This run uses the ASAP7 PDK with modified .lib files. The gates' delay, capacitance and power values were changed, so the results differ from those of the original ASAP7. The other PDK files (.lef, .gds, wire RC) are unchanged.

`src/rtl/cond_incr_executor.sv`:
```
// Conditional-increment executor: accepts one encoded op per handshake, reads its operands
// from an internal register file one per cycle, compares, optionally sets a flag, and increments.
module cond_incr_executor #(
    parameter int NREGS  = 16,
    parameter int AW     = $clog2(NREGS),
    parameter int NFLAGS = 8,
    parameter int FW     = $clog2(NFLAGS + 1)
) (
    input  logic              clk,
    input  logic              rst,
    input  logic              in_valid,
    output logic              in_ready,
    input  logic [AW-1:0]     in_target,
    input  logic [2:0]        in_cmp_op,
    input  logic              in_cmp_is_addr,
    input  logic [31:0]       in_cmp_val,
    input  logic              in_inc_is_addr,
    input  logic [31:0]       in_inc_val,
    input  logic [FW-1:0]     in_set_flag,
    input  logic [FW-1:0]     in_cond_flag,
    input  logic              ld_en,
    input  logic [AW-1:0]     ld_addr,
    input  logic [31:0]       ld_data,
    input  logic [AW-1:0]     dbg_addr,
    output logic [31:0]       dbg_data,
    output logic [NFLAGS-1:0] flags,
    output logic              done_valid,
    output logic              done_taken,
    output logic [31:0]       done_result
);

    typedef enum logic [2:0] {IDLE, RD_TGT, RD_CMP, RD_INC, EXEC, WB} state_t;

    state_t state_q, state_d;

    logic [31:0]       regs_q [NREGS];
    logic [NFLAGS-1:0] flags_q;

    logic [AW-1:0] target_q;
    logic [2:0]    cmpOp_q;
    logic          cmpIsAddr_q, incIsAddr_q;
    logic [31:0]   cmpVal_q, incVal_q;
    logic [FW-1:0] setSel_q, condSel_q;
    logic [31:0]   a_q, b_q, c_q;
    logic          cond_q, res_q;

    logic          accept;
    logic [AW-1:0] readAddr;
    logic [31:0]   readData;
    logic [NFLAGS-1:0] flagsShifted;
    logic          condNow;
    logic          cmpResult;
    logic [31:0]   sum;
    logic          taken;

    function automatic logic compare(input logic [2:0] op, input logic [31:0] x, input logic [31:0] y);
        case (op)
            3'd0:    return x == y;
            3'd1:    return x != y;
            3'd2:    return x < y;
            3'd3:    return x <= y;
            3'd4:    return x > y;
            3'd5:    return x >= y;
            default: return 1'b0;
        endcase
    endfunction

    always_ff @(posedge clk or posedge rst) begin
        if (rst) state_q <= IDLE;
        else     state_q <= state_d;
    end

    always_comb begin
        state_d = state_q;
        case (state_q)
            IDLE:    if (accept) state_d = RD_TGT;
            RD_TGT:  state_d = RD_CMP;
            RD_CMP:  state_d = RD_INC;
            RD_INC:  state_d = EXEC;
            EXEC:    state_d = WB;
            WB:      state_d = accept ? RD_TGT : IDLE;
            default: state_d = IDLE;
        endcase
    end

    always_comb begin
        in_ready    = (state_q == IDLE) || (state_q == WB);
        done_valid  = (state_q == WB);
        done_taken  = (state_q == WB) && taken;
        done_result = (state_q == WB) ? (taken ? sum : a_q) : 32'd0;
    end

    assign accept = in_valid && in_ready;

    // Single read port shared by the three operand-read states.
    always_comb begin
        readAddr = target_q;
        case (state_q)
            RD_CMP:  readAddr = cmpVal_q[AW-1:0];
            RD_INC:  readAddr = incVal_q[AW-1:0];
            default: readAddr = target_q;
        endcase
    end

    assign readData     = regs_q[readAddr];
    assign flagsShifted = flags_q >> condSel_q;
    assign condNow      = (condSel_q >= FW'(NFLAGS)) || flagsShifted[0];
    assign cmpResult    = compare(cmpOp_q, a_q, b_q);
    assign sum          = a_q + c_q;
    assign taken        = cond_q && res_q;
    assign dbg_data     = regs_q[dbg_addr];
    assign flags        = flags_q;

    always_ff @(posedge clk or posedge rst) begin
        if (rst) begin
            target_q    <= '0;
            cmpOp_q     <= '0;
            cmpIsAddr_q <= 1'b0;
            cmpVal_q    <= '0;
            incIsAddr_q <= 1'b0;
            incVal_q    <= '0;
            setSel_q    <= '0;
            condSel_q   <= '0;
            a_q         <= '0;
            b_q         <= '0;
            c_q         <= '0;
            cond_q      <= 1'b0;
            res_q       <= 1'b0;
            flags_q     <= '0;
        end else begin
            if (accept) begin
                target_q    <= in_target;
                cmpOp_q     <= in_cmp_op;
                cmpIsAddr_q <= in_cmp_is_addr;
                cmpVal_q    <= in_cmp_val;
                incIsAddr_q <= in_inc_is_addr;
                incVal_q    <= in_inc_val;
                setSel_q    <= in_set_flag;
                condSel_q   <= in_cond_flag;
            end
            case (state_q)
                RD_TGT: a_q <= readData;
                RD_CMP: b_q <= cmpIsAddr_q ? readData : cmpVal_q;
                RD_INC: c_q <= incIsAddr_q ? readData : incVal_q;
                EXEC: begin
                    cond_q <= condNow;
                    res_q  <= cmpResult;
                    if (condNow) begin
                        for (int i = 0; i < NFLAGS; i++) begin
                            if (setSel_q == FW'(i)) flags_q[i] <= cmpResult;
                        end
                    end
                end
                default: ;
            endcase
        end
    end

    // Preload only lands while idle-ready; a completing writeback to the same register wins.
    always_ff @(posedge clk or posedge rst) begin
        if (rst) begin
            for (int i = 0; i < NREGS; i++) regs_q[i] <= '0;
        end else begin
            if (ld_en && in_ready) regs_q[ld_addr] <= ld_data;
            if (state_q == WB && taken) regs_q[target_q] <= sum;
        end
    end

endmodule

```
`config.mk`:
```
export PLATFORM = asap7
export DESIGN_NAME = cond_incr_executor
export DESIGN_NICKNAME = d
export VERILOG_FILES = /design/src/rtl/cond_incr_executor.sv
export SDC_FILE = /design/constraint.sdc
export NUM_CORES = 2
export LEC_CHECK = 0
export BUFFER_PORTS_ARGS = -buffer_cell BUFx2_ASAP7_75t_R
export CORE_MARGIN = 1.5
export CORE_UTILIZATION = 64
export CORNER = TC
export CTS_BUF_LIST = BUFx8_ASAP7_75t_R
export DETAILED_ROUTE_END_ITERATION = 8
export PLACE_DENSITY = 0.91
export SYNTH_ARGS = -nofsm -noshare
export SYNTH_HDL_FRONTEND = slang
export SYNTH_SLANG_ARGS = --single-unit
export TC_NLDM_LIB_FILES = /design/modified/asap7sc7p5t_AO_RVT_TT_nldm_211120.lib /design/modified/asap7sc7p5t_INVBUF_RVT_TT_nldm_220122.lib /design/modified/asap7sc7p5t_OA_RVT_TT_nldm_211120.lib /design/modified/asap7sc7p5t_SIMPLE_RVT_TT_nldm_211120.lib /design/modified/asap7sc7p5t_SEQ_RVT_TT_nldm_220123.lib
```
`constraint.sdc`:
```
# times in ps, capacitances in fF
create_clock -name clk -period 2760 [get_ports clk]
set_input_delay 552 -clock clk [delete_from_list [all_inputs] [get_ports clk]]
set_output_delay 552 -clock clk [all_outputs]
set_load 1 [all_outputs]
```
`asap7_excerpts/config.mk`:
```
# Excerpt of asap7/config.mk
# A value set with ?= is a default, which the design's own settings replace.
export DONT_USE_CELLS          = *x1p*_ASAP7* *xp*_ASAP7*
export DONT_USE_CELLS          += SDF* ICG*
export IO_PLACER_H             ?= M4
export IO_PLACER_V             ?= M5
export PLACE_DENSITY ?= 0.60
export MIN_ROUTING_LAYER       ?= M2
export MIN_CLK_ROUTING_LAYER   ?= M4
export MAX_ROUTING_LAYER       ?= M7
```
`asap7_excerpts/tech.lef`:
```
# Excerpt of asap7/lef/asap7_tech_1x_201209.lef
LAYER M2
  TYPE ROUTING ;
  DIRECTION HORIZONTAL ;
  WIDTH 0.018 ;
  PITCH 0.045 0.036 ;
END M2
LAYER M3
  TYPE ROUTING ;
  DIRECTION VERTICAL ;
  PITCH 0.036 ;
  WIDTH 0.018 ;
END M3
LAYER M4
  TYPE ROUTING ;
  DIRECTION HORIZONTAL ;
  PITCH 0.048 ;
  WIDTH 0.024 ;
END M4
LAYER M5
  TYPE ROUTING ;
  DIRECTION VERTICAL ;
  PITCH 0.048 ;
  WIDTH 0.024 ;
END M5
LAYER M6
  TYPE ROUTING ;
  DIRECTION HORIZONTAL ;
  PITCH 0.064 ;
  WIDTH 0.032 ;
END M6
LAYER M7
  TYPE ROUTING ;
  DIRECTION VERTICAL ;
  PITCH 0.064 ;
  WIDTH 0.032 ;
  TYPE ROUTING ;
  DIRECTION VERTICAL ;
END M7
# Excerpt of asap7/lef/asap7sc7p5t_28_R_1x_220121a.lef
SITE asap7sc7p5t
  CLASS CORE ;
  SIZE 0.054 BY 0.270 ;
END asap7sc7p5t
```
`asap7_excerpts/setRC.tcl`:
```
# Excerpt of asap7/setRC.tcl
# kohm/um and fF/um, for estimates until the routed wires are extracted.
set_layer_rc -layer M2 -resistance 4.62311E-02 -capacitance 1.84542E-01
set_layer_rc -layer M3 -resistance 3.63251E-02 -capacitance 1.53955E-01
set_layer_rc -layer M4 -resistance 2.03083E-02 -capacitance 1.89434E-01
set_layer_rc -layer M5 -resistance 1.93005E-02 -capacitance 1.71593E-01
set_layer_rc -layer M6 -resistance 1.18619E-02 -capacitance 1.76146E-01
set_layer_rc -layer M7 -resistance 1.25311E-02 -capacitance 1.47030E-01
set_wire_rc -signal -resistance 3.23151E-02 -capacitance 1.73323E-01
set_wire_rc -clock -resistance 5.13971E-02 -capacitance 1.44549E-01
```
`asap7_excerpts/modified/cells.lib`:
```
/* modified .lib: these are not the original PDK's values */
/* Excerpt of the modified library that the flow read. It holds, for a selection of cell families,
   the type with the most total area after synthesis. It also covers part of the worst setup path
   after synthesis. Some of that path's arcs have their delay table, with only the index points near
   the path's slews and loads. Of an arc's conditions, only those that set its delay on the path are
   kept. The other tables are samples, cut to their first index points. Units and nominal
   conditions, the same in each file, are given once. Everything else is left out. */
/* /design/modified/asap7sc7p5t_AO_RVT_TT_nldm_211120.lib (modified) */
library (asap7sc7p5t_AO_RVT_TT_nldm_211120) {
  delay_model : table_lookup;
  capacitive_load_unit (1,ff);
  leakage_power_unit : "1pW";
  time_unit : "1ps";
  voltage_unit : "1V";
  nom_voltage : 0.7;
  lu_table_template (delay_template_7x7_x1) {
    variable_1 : input_net_transition;
    variable_2 : total_output_net_capacitance;
  }
  cell (AO21x1_ASAP7_75t_R) {
    area : 0.08748;
    leakage_power () {
      value : 258.439;
    }
    pin (Y) {
      direction : output;
      function : "(A1 * A2) + (B)";
      timing () {
        related_pin : "A2";
        timing_sense : positive_unate;
        timing_type : combinational;
        cell_fall (delay_template_7x7_x1) {
          index_1 ("5, 10");
          index_2 ("0.72, 1.44");
          values ( \
            "23.6241, 27.3948", \
            "25.4011, 29.1763" \
          );
        }
      }
    }
    pin (A1) {
      direction : input;
      capacitance : 0.700592;
    }
    pin (A2) {
      direction : input;
      capacitance : 0.718225;
    }
    pin (B) {
      direction : input;
      capacitance : 0.719129;
    }
  }
}
/* /design/modified/asap7sc7p5t_INVBUF_RVT_TT_nldm_220122.lib (modified) */
library (asap7sc7p5t_INVBUF_RVT_TT_nldm_211120) {
  lu_table_template (delay_template_7x7_x1) {
    variable_1 : input_net_transition;
    variable_2 : total_output_net_capacitance;
  }
  cell (BUFx2_ASAP7_75t_R) {
    area : 0.0729;
    leakage_power () {
      value : 234.653;
    }
    pin (Y) {
      direction : output;
      function : "A";
      timing () {
        related_pin : "A";
        timing_sense : positive_unate;
        timing_type : combinational;
        cell_rise (delay_template_7x7_x1) {
          index_1 ("5, 10, 20, 40");
          index_2 ("5.76, 11.52, 23.04, 46.08");
          values ( \
            "22.2949, 32.019, 51.2172, 89.5238", \
            "23.84, 33.5063, 52.6833, 90.9947", \
            "26.4895, 36.1535, 55.3702, 93.6818", \
            "31.1832, 40.8886, 60.056, 98.3539" \
          );
        }
      }
    }
    pin (A) {
      direction : input;
      capacitance : 0.715934;
    }
  }
  cell (INVx1_ASAP7_75t_R) {
    area : 0.04374;
    leakage_power () {
      value : 83.9004;
    }
    pin (Y) {
      direction : output;
      function : "!A";
      timing () {
        related_pin : "A";
        timing_sense : negative_unate;
        timing_type : combinational;
        cell_rise (delay_template_7x7_x1) {
          index_1 ("5, 10");
          index_2 ("0.72, 1.44");
          values ( \
            "5.18036, 7.38094", \
            "6.52452, 8.71193" \
          );
        }
      }
    }
    pin (A) {
      direction : input;
      capacitance : 0.657124;
    }
  }
}
/* /design/modified/asap7sc7p5t_OA_RVT_TT_nldm_211120.lib (modified) */
library (asap7sc7p5t_OA_RVT_TT_nldm_211120) {
  lu_table_template (delay_template_7x7_x1) {
    variable_1 : input_net_transition;
    variable_2 : total_output_net_capacitance;
  }
  power_lut_template (power_template_7x7_x1) {
    variable_1 : input_transition_time;
    variable_2 : total_output_net_capacitance;
  }
  cell (OA211x2_ASAP7_75t_R) {
    area : 0.11664;
    pin (Y) {
      direction : output;
      function : "(A1 * B * C) + (A2 * B * C)";
      timing () {
        related_pin : "B";
        timing_sense : positive_unate;
        timing_type : combinational;
        when : "(A1 * A2 * C)";
        cell_fall (delay_template_7x7_x1) {
          index_1 ("10, 20, 40");
          index_2 ("1.44, 2.88, 5.76");
          values ( \
            "40.1506, 44.5571, 51.5224", \
            "43.748, 48.1333, 55.1458", \
            "52.0233, 56.3506, 63.4186" \
          );
        }
      }
    }
    pin (A1) {
      direction : input;
      capacitance : 0.463687;
    }
    pin (A2) {
      direction : input;
      capacitance : 0.491063;
    }
    pin (B) {
      direction : input;
      capacitance : 0.374121;
    }
    pin (C) {
      direction : input;
      capacitance : 0.384231;
    }
  }
  cell (OA21x2_ASAP7_75t_R) {
    area : 0.10206;
    leakage_power () {
      value : 188.491;
    }
    pin (Y) {
      direction : output;
      function : "(A1 * B) + (A2 * B)";
      internal_power () {
        related_pin : "B";
        when : "(!A1 * A2)";
        rise_power (power_template_7x7_x1) {
          index_1 ("5, 10, 20");
          index_2 ("1.44, 2.88, 5.76");
          values ( \
            "0.26603, 0.278885, 0.291929", \
            "0.260358, 0.272826, 0.286203", \
            "0.253949, 0.259721, 0.274249" \
          );
        }
      }
    }
    pin (A1) {
      direction : input;
      capacitance : 0.52695;
    }
    pin (A2) {
      direction : input;
      capacitance : 0.555646;
    }
    pin (B) {
      direction : input;
      capacitance : 0.544021;
    }
  }
}
/* /design/modified/asap7sc7p5t_SIMPLE_RVT_TT_nldm_211120.lib (modified) */
library (asap7sc7p5t_SIMPLE_RVT_TT_nldm_211120) {
  lu_table_template (delay_template_7x7_x1) {
    variable_1 : input_net_transition;
    variable_2 : total_output_net_capacitance;
  }
  power_lut_template (power_template_7x7_x1) {
    variable_1 : input_transition_time;
    variable_2 : total_output_net_capacitance;
  }
  cell (AND3x1_ASAP7_75t_R) {
    area : 0.08748;
    leakage_power () {
      value : 139.049;
    }
    pin (Y) {
      direction : output;
      function : "(A * B * C)";
      timing () {
        related_pin : "A";
        timing_sense : positive_unate;
        timing_type : combinational;
        cell_rise (delay_template_7x7_x1) {
          index_1 ("5, 10");
          index_2 ("0.72, 1.44, 2.88");
          values ( \
            "19.0558, 22.3465, 27.9742", \
            "20.1831, 23.515, 29.078" \
          );
        }
      }
    }
    pin (A) {
      direction : input;
      capacitance : 0.62514;
    }
    pin (B) {
      direction : input;
      capacitance : 0.586196;
    }
    pin (C) {
      direction : input;
      capacitance : 0.585427;
    }
  }
  cell (MAJx2_ASAP7_75t_R) {
    area : 0.13122;
    leakage_power () {
      value : 420.812;
    }
    pin (Y) {
      direction : output;
      function : "(A * B) + (A * C) + (B * C)";
      timing () {
        related_pin : "A";
        timing_sense : positive_unate;
        timing_type : combinational;
        cell_rise (delay_template_7x7_x1) {
          index_1 ("5, 10, 20");
          index_2 ("1.44, 2.88, 5.76");
          values ( \
            "26.822, 31.5815, 39.6627", \
            "28.6478, 33.3978, 41.4787", \
            "32.6515, 37.3829, 45.4628" \
          );
        }
      }
    }
    pin (A) {
      direction : input;
      capacitance : 0.854594;
    }
    pin (B) {
      direction : input;
      capacitance : 1.61263;
    }
    pin (C) {
      direction : input;
      capacitance : 1.37138;
    }
  }
  cell (NAND2x1_ASAP7_75t_R) {
    area : 0.08748;
    leakage_power () {
      value : 103.096;
    }
    pin (Y) {
      direction : output;
      function : "(!A) + (!B)";
      timing () {
        related_pin : "B";
        timing_sense : negative_unate;
        timing_type : combinational;
        cell_fall (delay_template_7x7_x1) {
          index_1 ("40, 80");
          index_2 ("0.72, 1.44");
          values ( \
            "9.80681, 12.8434", \
            "12.1456, 16.2548" \
          );
        }
      }
      internal_power () {
        related_pin : "B";
        rise_power (power_template_7x7_x1) {
          index_1 ("5, 10");
          index_2 ("0.72, 1.44, 2.88");
          values ( \
            "0.292781, 0.304428, 0.313861", \
            "0.281263, 0.290388, 0.300943" \
          );
        }
      }
    }
    pin (A) {
      direction : input;
      capacitance : 1.24763;
    }
    pin (B) {
      direction : input;
      capacitance : 1.24782;
    }
  }
  cell (NOR2x1_ASAP7_75t_R) {
    area : 0.08748;
    leakage_power () {
      value : 142.789;
    }
    pin (Y) {
      direction : output;
      function : "(!A * !B)";
      timing () {
        related_pin : "A";
        timing_sense : negative_unate;
        timing_type : combinational;
        cell_rise (delay_template_7x7_x1) {
          index_1 ("5, 10, 20");
          index_2 ("0.72, 1.44");
          values ( \
            "6.7422, 8.78036", \
            "7.83449, 9.88874", \
            "9.56874, 11.8546" \
          );
        }
      }
    }
    pin (A) {
      direction : input;
      capacitance : 1.12152;
    }
    pin (B) {
      direction : input;
      capacitance : 1.13924;
    }
  }
  cell (OR3x1_ASAP7_75t_R) {
    area : 0.08748;
    leakage_power () {
      value : 173.864;
    }
    pin (Y) {
      direction : output;
      function : "(A) + (B) + (C)";
      timing () {
        related_pin : "B";
        timing_sense : positive_unate;
        timing_type : combinational;
        cell_fall (delay_template_7x7_x1) {
          index_1 ("10, 20");
          index_2 ("0.72, 1.44, 2.88");
          values ( \
            "30.8562, 34.7287, 41.1415", \
            "33.4434, 37.3175, 43.7266" \
          );
        }
      }
    }
    pin (A) {
      direction : input;
      capacitance : 0.597424;
    }
    pin (B) {
      direction : input;
      capacitance : 0.558593;
    }
    pin (C) {
      direction : input;
      capacitance : 0.558881;
    }
  }
  cell (TIEHIx1_ASAP7_75t_R) {
    area : 0.04374;
    leakage_power () {
      value : 1.14865;
    }
    pin (H) {
      direction : output;
      function : "1";
    }
  }
  cell (XNOR2x2_ASAP7_75t_R) {
    area : 0.16038;
    leakage_power () {
      value : 305.133;
    }
    pin (Y) {
      direction : output;
      function : "(A * B) + (!A * !B)";
      timing () {
        related_pin : "A";
        timing_sense : positive_unate;
        timing_type : combinational;
        when : "B";
        cell_rise (delay_template_7x7_x1) {
          index_1 ("5, 10");
          index_2 ("1.44, 2.88");
          values ( \
            "15.6409, 18.2805", \
            "16.4655, 19.1048" \
          );
        }
      }
    }
    pin (A) {
      direction : input;
      capacitance : 0.982382;
    }
    pin (B) {
      direction : input;
      capacitance : 0.949751;
    }
  }
}
/* /design/modified/asap7sc7p5t_SEQ_RVT_TT_nldm_220123.lib (modified) */
library (asap7sc7p5t_SEQ_RVT_TT_nldm_220123) {
  lu_table_template (delay_template_7x7) {
    variable_1 : input_net_transition;
    variable_2 : total_output_net_capacitance;
  }
  power_lut_template (passive_power_template_7x1) {
    variable_1 : input_transition_time;
  }
  cell (DFFASRHQNx1_ASAP7_75t_R) {
    area : 0.37908;
    leakage_power () {
      value : 525.17;
    }
    pin (QN) {
      direction : output;
      function : "IQN";
      timing () {
        related_pin : "CLK";
        timing_sense : non_unate;
        timing_type : rising_edge;
        cell_rise (delay_template_7x7) {
          index_1 ("5, 10, 20");
          index_2 ("0.72, 1.44");
          values ( \
            "62.0561, 68.3318", \
            "64.1429, 70.4167", \
            "68.203, 74.4976" \
          );
        }
      }
    }
    pin (CLK) {
      direction : input;
      capacitance : 0.583253;
      internal_power () {
        when : "(!D * !RESETN * !SETN * !QN)";
        rise_power (passive_power_template_7x1) {
          index_1 ("5, 10");
          values ( \
            "0.248323, 0.24562" \
          );
        }
      }
    }
    pin (D) {
      direction : input;
      capacitance : 0.707716;
    }
    pin (RESETN) {
      direction : input;
      capacitance : 0.932135;
    }
    pin (SETN) {
      direction : input;
      capacitance : 1.36011;
    }
    ff (IQN,IQNN) {
      clear : "!SETN";
      clocked_on : "CLK";
      next_state : "!D";
      preset : "!RESETN";
    }
  }
}
```
The following results are with the modified .lib, not the original.
After elaboration in Yosys (flattened, before gate mapping)
Index checks and enable logic that the tools add are counted.

storage, ports and cells
  register bits = 702
  input port bits = 125
  logic and storage cells = 117

cells by class
  $add $sub $neg = 1
  magnitude comparators = 11
  eq/ne operators = 20
  shifts and indexed selects = 1
  muxes and demuxes = 23
  bitwise gates (word level) = 4
  reductions and logical operators = 19

operators with widths
  kind                                                         count
  bitwise mux 512 bit                                          2
  two-way mux 512 bit                                          2
  two-way mux 32 bit                                           10
  binary-select mux 32 bit (select 4 bit)                      2
  demux 32 bit (select 4 bit)                                  2
  adder 32 bit                                                 1
  == test 32 bit                                               1
  >= comparator 32 bit                                         1
  greater-than comparator 32 bit                               1
  <= comparator 32 bit                                         1
  less-than comparator 32 bit                                  1
  != test 32 bit                                               1
  AND reduction 3 bit                                          8
  >= comparator 5 bit (second input constant)                  4
  NOT 4 -> 5 bit                                               4
  one-hot mux 3 bit (6 select lines)                           1
  == test 4 x 3 -> 1 bit (second input constant)               4
  == test 3 x 2 -> 1 bit (second input constant)               4
  == test 3 bit (second input constant)                        4
  less-than comparator 5 x 1 -> 1 bit (second input constant)  2
  == test 4 x 2 -> 1 bit (second input constant)               2
  one-hot mux 4 bit (2 select lines)                           1
  >> shifter 8 x 4 -> 1 bit                                    1
  == test 3 x 1 -> 1 bit (second input constant)               2
  10 further kinds                                             17

Longest topological paths before layout
  depth in word-level cells = 9
  depth in mapped cells = 13
  mapped depth without buffers = 11

Worst setup path before layout
Ideal clock, no wire load.

  path kind = input port to output port
  start point = in dbg_addr[1]
  end point = out dbg_data[1]
  arrival = 769.7 ps
  required time = 2208.0 ps
  path slack = 1438.3 ps
  cell stages on the path = 8
  path buffers = 3
  cells stage by stage = BUFx2 -> BUFx2 -> BUFx2 -> NAND2x1 -> OA211x2 -> OR3x1 -> OA21x2 -> AO21x1

between the ends
  cells in the longest elaborated chain, start to end = 4

RTL lines
  what                                                    RTL line  text
  start, declared                                         24        input logic [AW-1:0] dbg_addr,
  NOT 4 -> 5 bit (not written as such)                    111       assign dbg_data = regs_q[dbg_addr];
  binary-select mux 32 bit (select 4 bit)                 111
  two-way mux 32 bit (not written as such) (2 in series)  111
  end, declared                                           25        output logic [31:0] dbg_data,

No other way between the ends. The select of a mux whose other input is x is not followed.

Worst setup path after layout
  start point = in dbg_addr[0]
  end point = out dbg_data[27]

The elaborated chain is that of the path after synthesis.

Use of the excerpt's cells after synthesis
cells by type
  cell type         count  area of all instances (µm²)
  DFFASRHQNx1       702    266.114
  NAND2x1           1085   94.916
  OA21x2            822    83.893
  OA211x2           546    63.685
  AO21x1            519    45.402
  BUFx2             605    44.104
  NOR2x1            498    43.565
  OR3x1             206    18.021
  INVx1             393    17.190
  AND3x1            151    13.209
  XNOR2x2           49     7.859
  MAJx2             31     4.068
  TIEHIx1           1      0.044
  other types (32)  515    62.519
  all cells         6123   764.590

Slew, load and delay along the worst setup path after synthesis
Ideal clock, no wire load.

start of the path
  path kind = input port to output port
  input arrival = 552.0 ps

arc by arc
  cell type  pins   transitions  input transition (ps)  load (fF)  cell delay (ps)  arrival at the output (ps)
  BUFx2      A->Y   rise->rise   0.0                    7.16       23.1             575.1
  BUFx2      A->Y   rise->rise   29.3                   7.16       31.0             606.2
  BUFx2      A->Y   rise->rise   29.5                   12.46      40.0             646.1
  NAND2x1    B->Y   rise->fall   48.7                   0.37       8.7              654.9
  OA211x2    B->Y   fall->fall   10.4                   0.56       37.6             692.4
  OR3x1      B->Y   fall->fall   13.7                   0.54       30.8             723.3
  OA21x2     B->Y   fall->fall   12.1                   0.72       19.6             742.9
  AO21x1     A2->Y  fall->fall   9.8                    1.00       26.8             769.7

end of the path
  arrival = 769.7 ps
  required time = 2208.0 ps
  path slack = 1438.3 ps

The following results are with the modified .lib, not the original.
==> out/qor.txt <==
WL M3 -> 10.4 mm
Mapped Area -> 765 um^2
Worst IR Drop VDD -> 2.38 mV
M4 wire length -> 4.84 mm
CTS hold repair buffers -> 0
largest cells by area after synthesis -> DFFASRHQNx1 (35%), NAND2x1 (12%), OA21x2 (11%), OA211x2 (8.3%), AO21x1 (5.9%)
status -> finished with violations
Finished Layout Cells -> 6921
root buffer cell -> BUFx8
period utilisation layout -> 58.3%
commonest non-fill, non-tap cell in the layout -> NAND2x1
crit-path cells -> BUFx8 > BUFx3 > BUFx3 > OA211x2 > AO21x1 > OA21x2 > AO21x1 > BUFx2
CP bufs+invs -> 4
core area -> 1180 um^2
gr usage total -> 17.8%
crit start category -> primary input
critical path depth in cells -> 8
Num CTS Buffers -> 75
NumNets Final -> 6673
worst clock skew -> 7.10 ps
starting density of the core -> 64.6%
Worst-Skew Late Latency -> 87 ps
critical path type -> in2out
via density per instance -> 9.00
wire length per cell -> 3.12 um
remaining global-route overflow -> 0
die area -> 1410 um^2
routed wire length -> 21.6 mm
Top Ports -> 200
CTS Sinks -> 702
RSZ-0062 raised after global routing -> false
largest family of logic cells by synthesized area -> compound AO/OA/AOI/OAI gates
Synth Instances -> 6123
share of cells above drive strength 1 -> 31.1%
slew margin rel. -> -16.8%
Yosys reg bits -> 702
XOR/XNOR Fraction of Synth Area -> 2.04%
Simple-Gate Fraction of Synth Area -> 24.3%
Slew @ Worst Pin -> 374 ps
Final min period -> 1610 ps
Critical Path Sink Type -> output pin
adder-cell share of the synthesized area -> 0.559%
cell taking the most area after synthesis -> DFFASRHQNx1
max_cap viols -> 0
most frequent cells in the layout -> NAND2x1 (1085), OA21x2 (822), DFFASRHQNx1 (702), TIEHIx1 (702), OA211x2 (546)
area grow syn2layout -> 4.65%
max-slew violation count -> 192
largest net degree at the start of global routing -> 147
ANT cells -> 0
worst-path fanout max -> 114
Detail Route Antenna Nets -> 0
async set-or-reset flop fraction in the synthesized netlist -> 100%
Resize count post-CTS -> 0
die width -> 37.6 um
Final TNS setup -> 0 ps
Worst Hold Class -> reg2reg
power per cell area -> 3520 nW/um^2
CP required -> 2208 ps
setup repair bufs after CTS -> 0
final hold vios -> 0
Netlist cell types -> 45
Clock Path Buffers -> 3
Worst-path clk slew -> 16 ps
Crit-path slowest cell -> OA211x2
post-DP HPWL -> 13.4 mm
Via Count -> 62283
Fill cells -> 5663
Routed M2 length -> 5.27 mm
router iterations before antenna repair -> 5
R2R cell count -> 11
achievable frequency -> 621 MHz
first-pass GRT wire length -> 31.3 mm
H-tree depth -> 3
delay-heaviest family, CP -> buffers and inverters
violated checks -> max-slew violations
Max Used Layer -> M6
Min-Delay Path Depth -> 2
prevailing post-synth register cell -> DFFASRHQNx1
Compound-Gate Fraction of Synth Area -> 29.8%
Leakage -> 825 nW
cell row count -> 127
top cell type's share of synthesized area -> 34.8%
CP arrival -> 1058 ps
number of global-route vias before repair -> 53495
Starting DRT DRC Count -> 2360
Post-Syn Area per Cell -> 0.125 um^2
count of final setup violators -> 0
Die H -> 37.6 um
DRC violations left -> 0
CTS tree -> built
worst stage delay on the critical path -> 100 ps
YS warnings -> 1
RD Place Congestion -> 0.607
post-synthesis sequential area ratio -> 34.8%
# port buffers -> 199
Inst Count DP -> 6787
==> synthesized netlist by cell type (49+ instances only) <==
| cell type | instances |
|---|---|
| AND2x2 | 78 |
| AND3x1 | 151 |
| AO21x1 | 519 |
| AO221x1 | 102 |
| AOI21x1 | 108 |
| BUFx2 | 605 |
| DFFASRHQNx1 | 702 |
| INVx1 | 393 |
| NAND2x1 | 1085 |
| NOR2x1 | 498 |
| OA211x2 | 546 |
| OA21x2 | 822 |
| OR2x2 | 58 |
| OR3x1 | 206 |
| XNOR2x2 | 49 |
==> per-layer routing <==
layer,global-route usage [%],vias up
M7,0,-
M6,0,0
M5,4.68,53
M4,6.62,911
M3,36.3,7583
M2,39.8,32778
M1,-,20958
==> through the flow <==
| stage | hold slack, ps | cell area (um^2) | total power, mW | util, % | setup WS, ps |
|---|---|---|---|---|---|
| after global placement | 80.2 | 780 | 2.47 | 65.9 | 1212 |
| after CTS | 80.5 | 800 | 2.77 | 67.6 | 1202 |
| after detailed placement | 80.7 | 780 | 2.49 | 65.9 | 1203 |
| after global routing | 82.3 | 800 | 2.87 | 67.6 | 1167 |
| final | 80.2 | 800 | 2.82 | 67.6 | 1150 |
| after floorplan | 77.8 | 795 | 2.34 | - | 367 |
==> worst paths after layout <==
check,from,end,slack (ps)
setup / recovery,dbg_addr[0],dbg_data[27],1150
setup reg to reg,state_q[0]$_DFFE_PP0P_,b_q[5]$_DFFE_PP0P_,1977
hold / removal,cmpVal_q[23]$_DFFE_PP0P_,cmpVal_q[23]$_DFFE_PP0P_,80
min in group asynchronous,rst,regs_q[123]$_DFF_PP0_,469
max in group asynchronous,rst,b_q[4]$_DFFE_PP0P_,1976
hold reg to reg,cmpVal_q[23]$_DFFE_PP0P_,cmpVal_q[23]$_DFFE_PP0P_,80
==> cell type report <==
cell class | instances | area [um^2] | share of cell area, %
multi-input cells | 4391 | 434 | 54.2
flip-flops and latches | 702 | 266 | 33.3
tie cells | 702 | 30.7 | 3.84
repair buffers | 277 | 22.9 | 2.86
clock buffers | 103 | 18.0 | 2.25
inverters | 398 | 17.6 | 2.20
well taps | 318 | 9.27 | 1.16
clock inverters | 30 | 1.69 | 0.211
==> worst register-to-register path, stage delays in order (launching register included) <==
cell         delay (ps)
DFFASRHQNx1         115
INVx1                45
AO21x1               46
OAI21x1              20
BUFx6f               27
BUFx10              151
BUFx24               74
OA211x2             146
OR3x1                35
OA211x2              41
OR2x2                37
OA21x2               37
==> report_power, final <==
| part | leakage [nW] | internal [mW] | switching (mW) | total (mW) |
|---|---|---|---|---|
| Sequential | 223 | 0.473 | 0.193 | 0.666 |
| Clock | 44.6 | 0.143 | 0.133 | 0.276 |
| Combinational | 558 | 1.03 | 0.848 | 1.88 |
| Total | 825 | 1.64 | 1.17 | 2.82 |
==> kinds of logic after synthesis <==
| kind of cell | count (synthesis) |
|---|---|
| flip-flops | 702 |
| AO/OA/AOI/OAI | 2147 |
| buffers and inverters | 1029 |
| adder cells (fa/ha/maj) | 32 |
| XOR/XNOR | 97 |
| AND/OR/NAND/NOR | 2115 |
| other | 1 |
==> registers in the layout (all words and copies together), names as in the netlist <==
signal,count
regs_q,512
a_q,32
b_q,32
c_q,32
cmpVal_q,32
incVal_q,32
flags,8
condSel_q,4
setSel_q,4
target_q,4
cmpOp_q,3
state_q,3
cmpIsAddr_q,1
cond_q,1
incIsAddr_q,1
res_q,1
(Power assumes the default switching activity.)
